[src/rtl/breakout_frame_sched.sv]
// Per-frame scheduler for the breakout datapath: sequences paddle, ball, collision
// and brick erase on each PLAY frame, and owns the brick/lives counters and win/lose pulses.
module breakout_frame_sched #(
  parameter int BRICK_NUM = 40,
  parameter int IDX_W     = 6,
  parameter int LIVES     = 3
) (
  input  logic             sys_clk,
  input  logic             sys_rst_n,
  input  logic [1:0]       game_state,
  input  logic             game_reset,
  input  logic             frame_tick,
  output logic             paddle_upd,
  output logic             ball_upd,
  output logic             coll_start,
  input  logic             coll_done,
  input  logic             coll_hit,
  input  logic [IDX_W-1:0] coll_idx,
  input  logic             coll_miss,
  output logic             brick_we,
  output logic [IDX_W-1:0] brick_waddr,
  output logic             ball_serve,
  output logic             win_sig,
  output logic             lose_sig,
  output logic [1:0]       lives,
  output logic [5:0]       bricks_left,
  output logic             frame_overrun
);

  localparam logic [1:0]       ST_PLAY     = 2'b01;
  localparam logic [5:0]       BRICKS_INIT = 6'(BRICK_NUM);
  localparam logic [1:0]       LIVES_INIT  = 2'(LIVES);
  localparam logic [IDX_W:0]   BRICK_LIM   = (IDX_W+1)'(BRICK_NUM);

  typedef enum logic [2:0] {
    S_WAIT, S_PADDLE, S_BALL, S_COLL, S_BRICK, S_CHECK
  } state_t;

  state_t           r_state;
  logic             r_paddle_upd, r_ball_upd, r_coll_start, r_brick_we;
  logic             r_ball_serve, r_win_sig, r_lose_sig;
  logic [IDX_W-1:0] r_brick_waddr;
  logic [1:0]       r_lives;
  logic [5:0]       r_bricks;
  logic             r_overrun;
  logic             r_miss;

  logic             w_idx_ok;
  logic [5:0]       w_bricks_dec;
  logic [5:0]       w_chk_bricks;
  logic             w_chk_miss;
  logic             w_win, w_lose, w_serve;

  assign w_idx_ok     = ({1'b0, coll_idx} < BRICK_LIM);
  assign w_bricks_dec = (r_bricks == 6'd0) ? 6'd0 : r_bricks - 6'd1;

  // The check outcome is registered on entry to S_CHECK, so it must look at the
  // post-erase brick count and at the miss bit being latched in the same edge.
  assign w_chk_bricks = (r_state == S_BRICK) ? w_bricks_dec : r_bricks;
  assign w_chk_miss   = (r_state == S_BRICK) ? r_miss : coll_miss;
  assign w_win        = (w_chk_bricks == 6'd0);
  assign w_lose       = !w_win && w_chk_miss && (r_lives == 2'd1);
  assign w_serve      = !w_win && w_chk_miss && (r_lives > 2'd1);

  always_ff @(posedge sys_clk or negedge sys_rst_n) begin
    if (!sys_rst_n) begin
      r_state       <= S_WAIT;
      r_paddle_upd  <= 1'b0;
      r_ball_upd    <= 1'b0;
      r_coll_start  <= 1'b0;
      r_brick_we    <= 1'b0;
      r_ball_serve  <= 1'b0;
      r_win_sig     <= 1'b0;
      r_lose_sig    <= 1'b0;
      r_brick_waddr <= '0;
      r_lives       <= LIVES_INIT;
      r_bricks      <= BRICKS_INIT;
      r_overrun     <= 1'b0;
      r_miss        <= 1'b0;
    end else begin
      r_paddle_upd <= 1'b0;
      r_ball_upd   <= 1'b0;
      r_coll_start <= 1'b0;
      r_brick_we   <= 1'b0;
      r_ball_serve <= 1'b0;
      r_win_sig    <= 1'b0;
      r_lose_sig   <= 1'b0;
      if (game_reset) begin
        r_state   <= S_WAIT;
        r_lives   <= LIVES_INIT;
        r_bricks  <= BRICKS_INIT;
        r_overrun <= 1'b0;
        r_miss    <= 1'b0;
      end else begin
        if (frame_tick && (r_state != S_WAIT))
          r_overrun <= 1'b1;
        if ((r_state != S_WAIT) && (game_state != ST_PLAY)) begin
          r_state <= S_WAIT;
        end else begin
          case (r_state)
            S_WAIT: begin
              if (frame_tick && (game_state == ST_PLAY)) begin
                r_state      <= S_PADDLE;
                r_paddle_upd <= 1'b1;
              end
            end
            S_PADDLE: begin
              r_state    <= S_BALL;
              r_ball_upd <= 1'b1;
            end
            S_BALL: begin
              r_state      <= S_COLL;
              r_coll_start <= 1'b1;
            end
            S_COLL: begin
              if (coll_done) begin
                r_brick_waddr <= coll_idx;
                r_miss        <= coll_miss;
                if (coll_hit && w_idx_ok) begin
                  r_state    <= S_BRICK;
                  r_brick_we <= (r_bricks != 6'd0);
                end else begin
                  r_state      <= S_CHECK;
                  r_win_sig    <= w_win;
                  r_lose_sig   <= w_lose;
                  r_ball_serve <= w_serve;
                end
              end
            end
            S_BRICK: begin
              r_bricks     <= w_bricks_dec;
              r_state      <= S_CHECK;
              r_win_sig    <= w_win;
              r_lose_sig   <= w_lose;
              r_ball_serve <= w_serve;
            end
            S_CHECK: begin
              if (r_lose_sig)
                r_lives <= 2'd0;
              else if (r_ball_serve)
                r_lives <= r_lives - 2'd1;
              r_state <= S_WAIT;
            end
            default: r_state <= S_WAIT;
          endcase
        end
      end
    end
  end

  // A game_reset cycle must not leak any strobe already registered.
  assign paddle_upd    = r_paddle_upd & ~game_reset;
  assign ball_upd      = r_ball_upd   & ~game_reset;
  assign coll_start    = r_coll_start & ~game_reset;
  assign brick_we      = r_brick_we   & ~game_reset;
  assign ball_serve    = r_ball_serve & ~game_reset;
  assign win_sig       = r_win_sig    & ~game_reset;
  assign lose_sig      = r_lose_sig   & ~game_reset;
  assign brick_waddr   = r_brick_waddr;
  assign lives         = r_lives;
  assign bricks_left   = r_bricks;
  assign frame_overrun = r_overrun;

endmodule

[config.mk]
export PLATFORM = ihp-sg13g2
export DESIGN_NAME = breakout_frame_sched
export DESIGN_NICKNAME = d
export VERILOG_FILES = /design/src/rtl/breakout_frame_sched.sv
export SDC_FILE = /design/constraint.sdc
export NUM_CORES = 1
export LEC_CHECK = 0
export CORE_MARGIN = 20
export CORE_UTILIZATION = 50
export DETAILED_ROUTE_END_ITERATION = 16
export DONT_BUFFER_PORTS = 1
export PLACE_DENSITY_LB_ADDON = 0.3
export SLEW_MARGIN = 20
export SYNTH_ARGS = -nofsm -noshare
export SYNTH_HDL_FRONTEND = slang
export SYNTH_SLANG_ARGS = --single-unit
[constraint.sdc]
create_clock -name sys_clk -period 1.18 [get_ports sys_clk]
set_input_delay 0.295 -clock sys_clk [delete_from_list [all_inputs] [get_ports sys_clk]]
set_output_delay 0.295 -clock sys_clk [all_outputs]
set_load 0.03 [all_outputs]
==> out/results.tsv, run 1 <==
stage	metric	value	unit
placed_design	place_congestion	0.497	
sta	fin_skew	0.0149	ns
placed_design	io_buffer_count	0	
cells_and_area	seq_area	0.00127	sq mm
sta	drv_slew	0	
sta	relSlewSlack	0.881	
routing	drc	0	
sta	finalHoldViolCount	0	
floorplanning	die_h	108	microns
cells_and_area	n_fill_cell	243	
cts	cts_hold_buf	0	
run	maxCapViolCount	0	
worst_setup_path	start_kind	flip-flop	
worst_setup_path	worstPathArrival	1.14	ns
global_routing	grt_max_degree	27	
cells_and_area	antennaDiodeCount	0	
cts	cts_tree	built	
logic_synthesis	syn_avg_cell_area	17.7	sq um
cts	cts.sinks	26	
cells_and_area	final_common_cell	dfrbpq_1	
cells_and_area	final_cell_mix	dfrbpq_1 (26), inv_1 (13)	
floorplanning	dieArea	0.0116	sq mm
worst_setup_path	crit_path_end_kind	flip-flop	
global_routing	grt_pass1_wl	6740	microns
sta	tightest_slew	0.299	ns
floorplanning	num_rows	17	
floorplanning	pin_count	37	
floorplanning	core	0.00435	sq mm
cells_and_area	design_area	0.00241	sq mm
power	vdd_ir_drop_max	0.00301	V
routing	drtPass1Iterations	4	
cells_and_area	areaGrowthSynthToFinish	4.73	%
logic_synthesis	syn_inst	130	
cts	cts_buffers	5	
placed_design	post_dp_cell_area	0.00236	sq mm
worst_setup_path	cp_cell_sequence	nand3_1, nor4_2, buf_2, mux2_2	
routing	num_vias	1015	
worst_setup_path	path_class	reg -> reg	
power	total_leakage_power	0.129	uW
worst_setup_path	worstPathRequired	1.27	ns
cells_and_area	final_nets	159	
cts	cts_max_level	2	
logic_synthesis	ys_ff_latch	26	
logic_synthesis	yosys.cell_types.count	25	
logic_synthesis	ys_seq_area_frac	0.553	
routing	wl	4400	microns
sta	timing.hold.ws	0.124	ns
global_routing	antenna_found_initial	0	
worst_setup_path	crit_path_max_fanout	8	
cts	cts_max_path_buffers	2	
routing	routed_via_density	7.05	
routing	ant_nets	0	
floorplanning	start_util	0.529	
sta	finalSetupTns	0	ns
status	status	finished clean	
cts	ctsResizeCount	0	
cells_and_area	final_layout_size_suffix_gt1_frac	0.0972	
sta	grt_setup_unrepaired	false	
cts	insertion_delay	0.21	ns
global_routing	grt_util_all_layers	0.0556	
sta	layout_min_cycle_time	1.05	ns
power	power_density	616	mW/mm^2
cts	root_buffer	buf_2	
worst_setup_path	slowest_delay	0.27	ns
placed_design	dpl.hpwl	3350	microns
sta	finalSetupViolations	0	
cts	cts.clk_slew.worst_paths	0.09	ns
sta	finalCritPeriodShare	0.888	
floorplanning	tap_cells	0	
cts	cts_setup_buffers	0	
worst_hold_path	min_path_type	in -> reg	
sta	fmax	954	MHz
routing	wl_per_cell	30.6	microns
sta	drv_fanout	0	
worst_setup_path	slowest_stage	dfrbpq_1	
routing	drt_first_iter_violations	89	
global_routing	grt_pass1_vias	1006	
logic_synthesis	syn_nets	145	
power	p_total	1490	uW
logic_synthesis	yosys_warnings	1	
global_routing	grt-ovfl-total	0	
cells_and_area	multi_input_area	940	sq um
logic_synthesis	synth.cell_area	0.00230	sq mm
floorplanning	die_w	108	microns
-- area by class of cell --
cell class / count / area share
clock buffer: 5 / 0.0188
clock inverter: 2 / 0.00451
inverter: 11 / 0.0248
multi-input combinational: 89 / 0.390
sequential: 26 / 0.528
timing repair buffer: 11 / 0.0339
-- routing by layer --
layer / GRT usage / vias up / routed length, microns
Metal3: 0.0761 / 28 / 1720
Metal4: 0 / 0 / 144
Metal2: 0.157 / 482 / 2540
Metal5: 0 / - / 0
Metal1: - / 505 / -
-- stage by stage --
step / instances / util / setup WS, ns
2_1_floorplan: 130 / - / 0.00386
3_3_place_gp: 137 / 0.542 / 0.0494
3_5_place_dp: 137 / 0.542 / 0.00934
4_1_cts: 144 / 0.554 / 0.139
5_1_grt: 144 / 0.554 / 0.0204
6_report: 144 / 0.554 / 0.132
-- report_power, final --
group          internal (uW)  switching (uW)
registers               1180            2.88
logic                   7.14            13.4
clock network           90.8             191
total                   1280             207
-- cells in the mapped netlist --
cell type  number  share of area
mux2_2          6          0.052
nand2b_1        4          0.016
and4_1          1         0.0063
or4_1           3          0.019
inv_1          11          0.026
a221oi_1        1         0.0063
nand2_1         4          0.013
and3_1          3          0.017
nor4_2          2          0.019
nand4_1         2         0.0095
nand3b_1        1         0.0055
and2_1          1         0.0039
nor4_1          3          0.014
buf_1           4          0.013
nor3_1          9          0.035
o21ai_1        10          0.039
mux2_1          1         0.0079
or2_1           2         0.0079
dfrbpq_1       26           0.55
nor2b_1         9          0.035
or3_1           1         0.0055
nor2_1         10          0.032
a21oi_1        10          0.039
nand3_1         4          0.016
a22oi_1         2         0.0094
-- registers in the layout (all words and copies together) (netlist names), 2 cells and up --
register,cells
bricks_left,6
r_state,3
lives,2
brick_waddr,6
-- worst max-delay path, delay by kind of cell (launching register included) --
kind / cells / cell delay (ns)
muxes: 1 / 0.20
buffers and inverters: 1 / 0.17
DFF: 1 / 0.27
and+or+nand+nor: 2 / 0.30
-- path summary, 6_finish.rpt --
| kind | endpoint | slack (ns) | startpoint | depth (start not counted) |
|---|---|---|---|---|
| max | brick_waddr[1]$_DFFE_PN0P_ | 0.13 | r_state[0]$_DFFE_PN0P_ | 4 |
| min | bricks_left[4]$_DFFE_PN0P_ | 0.12 | game_reset | 1 |
| max reg2reg | brick_waddr[1]$_DFFE_PN0P_ | 0.13 | r_state[0]$_DFFE_PN0P_ | 4 |
| min reg2reg | r_ball_serve$_DFF_PN0_ | 0.28 | lives[1]$_DFFE_PN1P_ | 1 |
| max in group asynchronous | r_state[0]$_DFFE_PN0P_ | 0.97 | sys_rst_n | 0 |
| min in group asynchronous | bricks_left[5]$_DFFE_PN1P_ | 0.17 | sys_rst_n | 0 |
-- kinds of logic (layout without fill, tap and decap cells) --
logic type | after synthesis | count (layout) | synth area share
and+or+nand+nor | 59 | 59 | 0.254
AOI/OAI and AO/OA | 23 | 23 | 0.0945
DFF | 26 | 26 | 0.553
muxes | 7 | 7 | 0.0599
buffers and inverters | 15 | 29 | 0.0386
Power figures use the tool's default switching activity.
==> run 2, diff against run 1 <==
==> constraint.sdc (replaced) <==
create_clock -name sys_clk -period 1 [get_ports sys_clk]
set_input_delay 0.25 -clock sys_clk [delete_from_list [all_inputs] [get_ports sys_clk]]
set_output_delay 0.25 -clock sys_clk [all_outputs]
set_load 0.03 [all_outputs]
==> out/results.tsv, run 2 (synthesized netlist as in run 1, its figures left out) <==
stage	metric	value	unit
global_routing	grt_util_all_layers	0.0546	
floorplanning	core	0.00435	sq mm
worst_setup_path	path_common_cell	or4_1	
sta	tightest_slew	0.206	ns
sta	timing.hold.ws	0.0826	ns
global_routing	gr-usage-metal2	0.147	
run	maxCapViolCount	0	
routing	routed_via_density	6.59	
global_routing	grt-ovfl-total	0	
worst_setup_path	path_class	reg -> reg	
worst_setup_path	reg2regPathDepth	4	
sta	layout_min_cycle_time	0.994	ns
worst_setup_path	worstPathRequired	1.09	ns
cells_and_area	areaGrowthSynthToFinish	13.8	%
cts	root_buffer	buf_2	
floorplanning	pin_count	37	
cts	cts.clk_slew.worst_paths	0.08	ns
sta	fin_skew	0.00720	ns
worst_setup_path	r2r_end	bricks_left[4]$_DFFE_PN0P_	
worst_setup_path	cp_cell_sequence	or2_1, or4_1, or4_1, a21oi_1	
routing	drc	0	
sta	grt_setup_unrepaired	true	
worst_setup_path	critPathBufInv	0	
routing	wl_per_cell	28.6	microns
status	status	finished clean	
placed_design	dpl.hpwl	3370	microns
cells_and_area	final_nets	172	
global_routing	grt_use_metal4	0	
worst_setup_path	start_kind	flip-flop	
power	vdd_ir_drop_max	0.00766	V
sta	finalSetupTns	0	ns
power	total_leakage_power	0.117	uW
global_routing	grt_pass1_vias	1009	
cts	cts_hold_buf	0	
cts	cts_buffers	5	
cells_and_area	stdcell_count	157	
worst_setup_path	r2r-start	r_state[0]$_DFFE_PN0P_	
floorplanning	tap_cells	0	
sta	finalSetupViolations	0	
routing	drt_first_iter_violations	83	
cells_and_area	antennaDiodeCount	0	
cells_and_area	multi_input_area	0.00103	sq mm
worst_hold_path	min_path_type	in -> reg	
floorplanning	dieArea	0.0116	sq mm
cells_and_area	n_fill_cell	243	
global_routing	antenna_found_initial	0	
floorplanning	die_h	108	microns
worst_setup_path	worstPathArrival	1.09	ns
placed_design	placed_cells	143	
cts	cts.sinks	26	
worst_setup_path	cp_top_family	simple AND/OR/NAND/NOR gates	
sta	relSlewSlack	0.918	
worst_setup_path	slowest_delay	0.26	ns
floorplanning	start_util	0.529	
cts	cts_max_level	2	
worst_setup_path	crit_path_end	bricks_left[4]$_DFFE_PN0P_	
worst_setup_path	regToRegSetupSlack	0.006	ns
worst_setup_path	crit_cells	4	
worst_setup_path	crit_path_end_kind	flip-flop	
global_routing	grt-busiest-layer	Metal2	
placed_design	io_buffer_count	0	
cts	cts_tree	built	
sta	finalCritPeriodShare	0.994	
routing	drtPass1Iterations	4	
cells_and_area	seq_area	0.00128	sq mm
cts	cts_max_path_buffers	2	
cells_and_area	final_cell_mix	dfrbpq_1 (22), buf_1 (18), inv_1 (13)	
global_routing	grt_pass1_wl	6770	microns
sta	drv_slew	0	
routing	ant_nets	0	
floorplanning	num_rows	17	
worst_setup_path	crit_path_max_fanout	6	
routing	wl	4490	microns
sta	drv_fanout	0	
floorplanning	die_w	108	microns
global_routing	grt_max_degree	27	
worst_setup_path	crit_start	r_state[0]$_DFFE_PN0P_	
cells_and_area	final_common_cell	dfrbpq_1	
routing	num_vias	1034	
cells_and_area	utilization	0.602	
cts	insertion_delay	0.21	ns
placed_design	place_congestion	0.501	
worst_setup_path	slowest_stage	or4_1	
sta	finalHoldViolCount	0	
sta	fmax	1010	MHz
cells_and_area	final_layout_size_suffix_gt1_frac	0.248	
global_routing	gr-usage-metal3	0.0797	
power	power_density	668	mW/mm^2
## run 2: cell types whose count changed in the layout (fill, tap and decap cells not counted), sizes merged
cell / previous run / this run
buf: 16 / 29
## run 2: worst min path at each step
stage | start | endpoint | depth (start not counted)
floorplan | lives[1]$_DFFE_PN1P_ | r_ball_serve$_DFF_PN0_ | 1
CTS | game_reset | bricks_left[5]$_DFFE_PN1P_ | 1
global placement | lives[1]$_DFFE_PN1P_ | r_ball_serve$_DFF_PN0_ | 1
finish | game_reset | bricks_left[5]$_DFFE_PN1P_ | 1
global route | game_reset | bricks_left[5]$_DFFE_PN1P_ | 1
detailed placement | lives[1]$_DFFE_PN1P_ | r_ball_serve$_DFF_PN0_ | 1
## run 2: worst reg2reg max path, stage delays in order, from the launching register on
cell and delay [ns]:
dfrbpq_2 0.22, or2_1 0.14, or4_1 0.26, or4_1 0.19
a21oi_1 0.07
## run 2: layout make-up
cell class | count | area share
Inverter | 11 | 0.0229
Sequential cell | 26 | 0.489
Clock inverter | 2 | 0.00416
Multi-Input combinational cell | 89 | 0.392
Timing Repair Buffer | 24 | 0.0748
Clock buffer | 5 | 0.0173
## run 2: per-layer routing
metal / vias to the layer above / wire (microns)
Metal5: - / 0
Metal3: 25 / 1790
Metal2: 478 / 2630
Metal1: 531 / -
Metal4: 0 / 66
## run 2: stage by stage
| stage | total power, uW | setup WS (ns) | cell area [sq um] |
|---|---|---|---|
| 2_1_floorplan | 1450 | -0.130 | 2340 |
| 3_3_place_gp | 1460 | -0.0272 | 2440 |
| 3_5_place_dp | 1460 | -0.0660 | 2440 |
| 4_1_cts | 1750 | 0.00604 | 2540 |
| 5_1_grt | 1790 | -0.0333 | 2620 |
| 6_report | 1750 | 0.00644 | 2620 |
## run 2: timing repair
action / 4_1_cts / 5_1_grt
pin swaps: 2 / 6
endpoints found under the hold margin: 0 / 0
gates cloned: 0 / 0
setup buffers: 1 / 6
endpoints found under the setup margin: 10 / 17
resized for setup: 6 / 10
## run 2: power breakdown
group	switching [uW]	total [uW]	internal [uW]
Sequential	2.82	1400	1400
Clock	212	318	107
Combinational	20.2	33.9	13.7
Total	235	1750	1520
==> run 3, diff against run 2 <==
--- a/config.mk
+++ b/config.mk
@@ -5,10 +5,10 @@
 export SDC_FILE = /design/constraint.sdc
 export NUM_CORES = 1
 export LEC_CHECK = 0
+export BUFFER_PORTS_ARGS = -buffer_cell sg13g2_buf_2
 export CORE_MARGIN = 20
-export CORE_UTILIZATION = 50
+export CORE_UTILIZATION = 35
 export DETAILED_ROUTE_END_ITERATION = 16
-export DONT_BUFFER_PORTS = 1
 export PLACE_DENSITY_LB_ADDON = 0.3
 export SLEW_MARGIN = 20
 export SYNTH_ARGS = -nofsm -noshare
==> out/results.tsv, run 3 (synthesized netlist as in run 1, its figures left out) <==
stage	metric	value	unit
status	status	complete, but fails checks	
status	violations	negative setup slack	
sta	grt_setup_unrepaired	true	
cells_and_area	final_common_cell	buf_2	
placed_design	dpl.hpwl	4030	microns
power	p_sw	267	uW
floorplanning	core	0.00610	sq mm
floorplanning	tap_cells	0	
sta	drv_slew	0	
sta	layout_min_cycle_time	1.01	ns
power	vdd_ir_drop_max	0.00390	V
global_routing	gr-usage-metal2	0.127	
power	p_int	1630	uW
cts	cts_max_level	2	
cells_and_area	stdcell_count	198	
floorplanning	start_util	0.378	
global_routing	antenna_found_initial	0	
sta	fin_skew	0.00456	ns
routing	wl_per_cell	25.1	microns
worst_hold_path	min_path_type	in -> reg	
sta	tightest_slew	0.213	ns
routing	drtPass1Iterations	4	
global_routing	grt-ovfl-total	0	
cts	cts_tree	built	
floorplanning	die_h	121	microns
sta	drv_fanout	0	
power	p_seq_frac	0.740	
cts	cts.sinks	26	
routing	wl	4970	microns
sta	fmax	993	MHz
worst_setup_path	worstPathArrival	1.08	ns
cts	cts_buffers	5	
worst_setup_path	crit_path_end_kind	flip-flop	
placed_design	io_buffer_count	36	
worst_setup_path	crit_path_max_fanout	6	
power	pwr-share-clk	0.213	
cts	cts_max_path_buffers	2	
routing	ant_nets	0	
placed_design	placed_cells	189	
routing	routed_via_density	5.68	
worst_setup_path	cp_cell_sequence	nand3_1, nor4_2, buf_4, mux2_2	
sta	finalCritPeriodShare	1.01	
cts	root_buffer	buf_4	
worst_setup_path	slowest_delay	0.21	ns
placed_design	place_congestion	0.485	
global_routing	grt_max_degree	9	
sta	finalWorstSetupSlack	-0.00712	ns
global_routing	gr-usage-metal3	0.0705	
floorplanning	die_w	121	microns
sta	finalHoldViolCount	0	
cells_and_area	antennaDiodeCount	0	
global_routing	grt_pass1_vias	1166	
floorplanning	num_rows	20	
run	maxCapViolCount	0	
routing	num_vias	1124	
worst_setup_path	worstPathRequired	1.08	ns
sta	finalSetupViolations	6	
cells_and_area	final_cell_mix	buf_2 (40), dfrbpq_1 (24), buf_1 (22)	
floorplanning	dieArea	0.0147	sq mm
cts	insertion_delay	0.19	ns
routing	drt_first_iter_violations	47	
power	combPwrFrac	0.047	
sta	relSlewSlack	0.915	
power	power_density	633	mW/mm^2
power	total_leakage_power	0.206	uW
worst_setup_path	regToRegSetupSlack	-0.007	ns
global_routing	grt_use_metal4	0	
floorplanning	pin_count	37	
cts	cts.clk_slew.worst_paths	0.05	ns
cells_and_area	areaGrowthSynthToFinish	30.4	%
cells_and_area	final_nets	213	
global_routing	grt_pass1_wl	7680	microns
worst_setup_path	slowest_stage	dfrbpq_2	
worst_setup_path	path_class	reg -> reg	
power	switching_share	0.141	
worst_setup_path	start_kind	flip-flop	
routing	drc	0	
global_routing	grt-busiest-layer	Metal2	
sta	finalSetupTns	-0.0287	ns
global_routing	grt_util_all_layers	0.0477	
cells_and_area	final_layout_size_suffix_gt1_frac	0.354	
run 3: path summary, 6_finish.rpt:
kind | startpoint | end | depth (start not counted)
min reg2reg | lives[1]$_DFFE_PN1P_ | r_ball_serve$_DFF_PN0_ | 1
max in group asynchronous | sys_rst_n | bricks_left[2]$_DFFE_PN0P_ | 2
min in group asynchronous | sys_rst_n | bricks_left[1]$_DFFE_PN0P_ | 1
max | r_state[0]$_DFFE_PN0P_ | brick_waddr[4]$_DFFE_PN0P_ | 4
min | frame_tick | r_paddle_upd$_DFF_PN0_ | 2
max reg2reg | r_state[0]$_DFFE_PN0P_ | brick_waddr[4]$_DFFE_PN0P_ | 4
run 3: critical path: cells and delay by family (launching register included):
family / cells / cell delay (ns)
multiplexers: 1 / 0.18
flip-flops: 1 / 0.21
AND/OR/NAND/NOR: 2 / 0.33
buffers and inverters: 1 / 0.18
run 3: timing repair:
item,CTS,global route
setup buffers,1,1
pin swaps,0,5
gates cloned,0,0
setup endpoints to repair,6,17
resized for setup,2,5
hold buffers,0,0
run 3: metrics by stage:
| step | worst slack [ns] | hold WS (ns) | area, sq um | utilization | power [uW] |
|---|---|---|---|---|---|
| 4_1_cts | -0.00585 | 0.230 | 2960 | 0.486 | 1910 |
| 2_1_floorplan | -0.130 | 0.237 | 2340 | - | 1450 |
| 5_1_grt | -0.0846 | 0.240 | 3000 | 0.493 | 1950 |
| 6_report | -0.00712 | 0.234 | 3000 | 0.493 | 1900 |
| 3_3_place_gp | -0.118 | 0.269 | 2870 | 0.471 | 1510 |
| 3_5_place_dp | -0.144 | 0.272 | 2870 | 0.471 | 1510 |
run 3: power by group through the flow:
stage / clock network (uW) / registers, uW / logic [uW]
CTS: 416 / 1410 / 88.8
finish: 405 / 1410 / 88.7
global route: 444 / 1410 / 97.3
global placement: 0 / 1430 / 84.5
detailed placement: 0 / 1430 / 87.9
floorplan: 0 / 1430 / 26.2
run 3: per-layer routing:
| layer | vias up | routed length [microns] |
|---|---|---|
| Metal4 | 0 | 65 |
| Metal1 | 619 | - |
| Metal2 | 493 | 2890 |
| Metal5 | - | 0 |
| Metal3 | 12 | 2010 |
run 3: final cells by class:
| cell class | instances | area, sq um |
|---|---|---|
| clock buffers | 5 | 72.6 |
| clock inverters | 2 | 10.9 |
| repair buffers | 65 | 575 |
| multi-input cells | 89 | 1010 |
| fillers | 366 | 3090 |
| inverters | 11 | 59.9 |
| flip-flops and latches | 26 | 1280 |
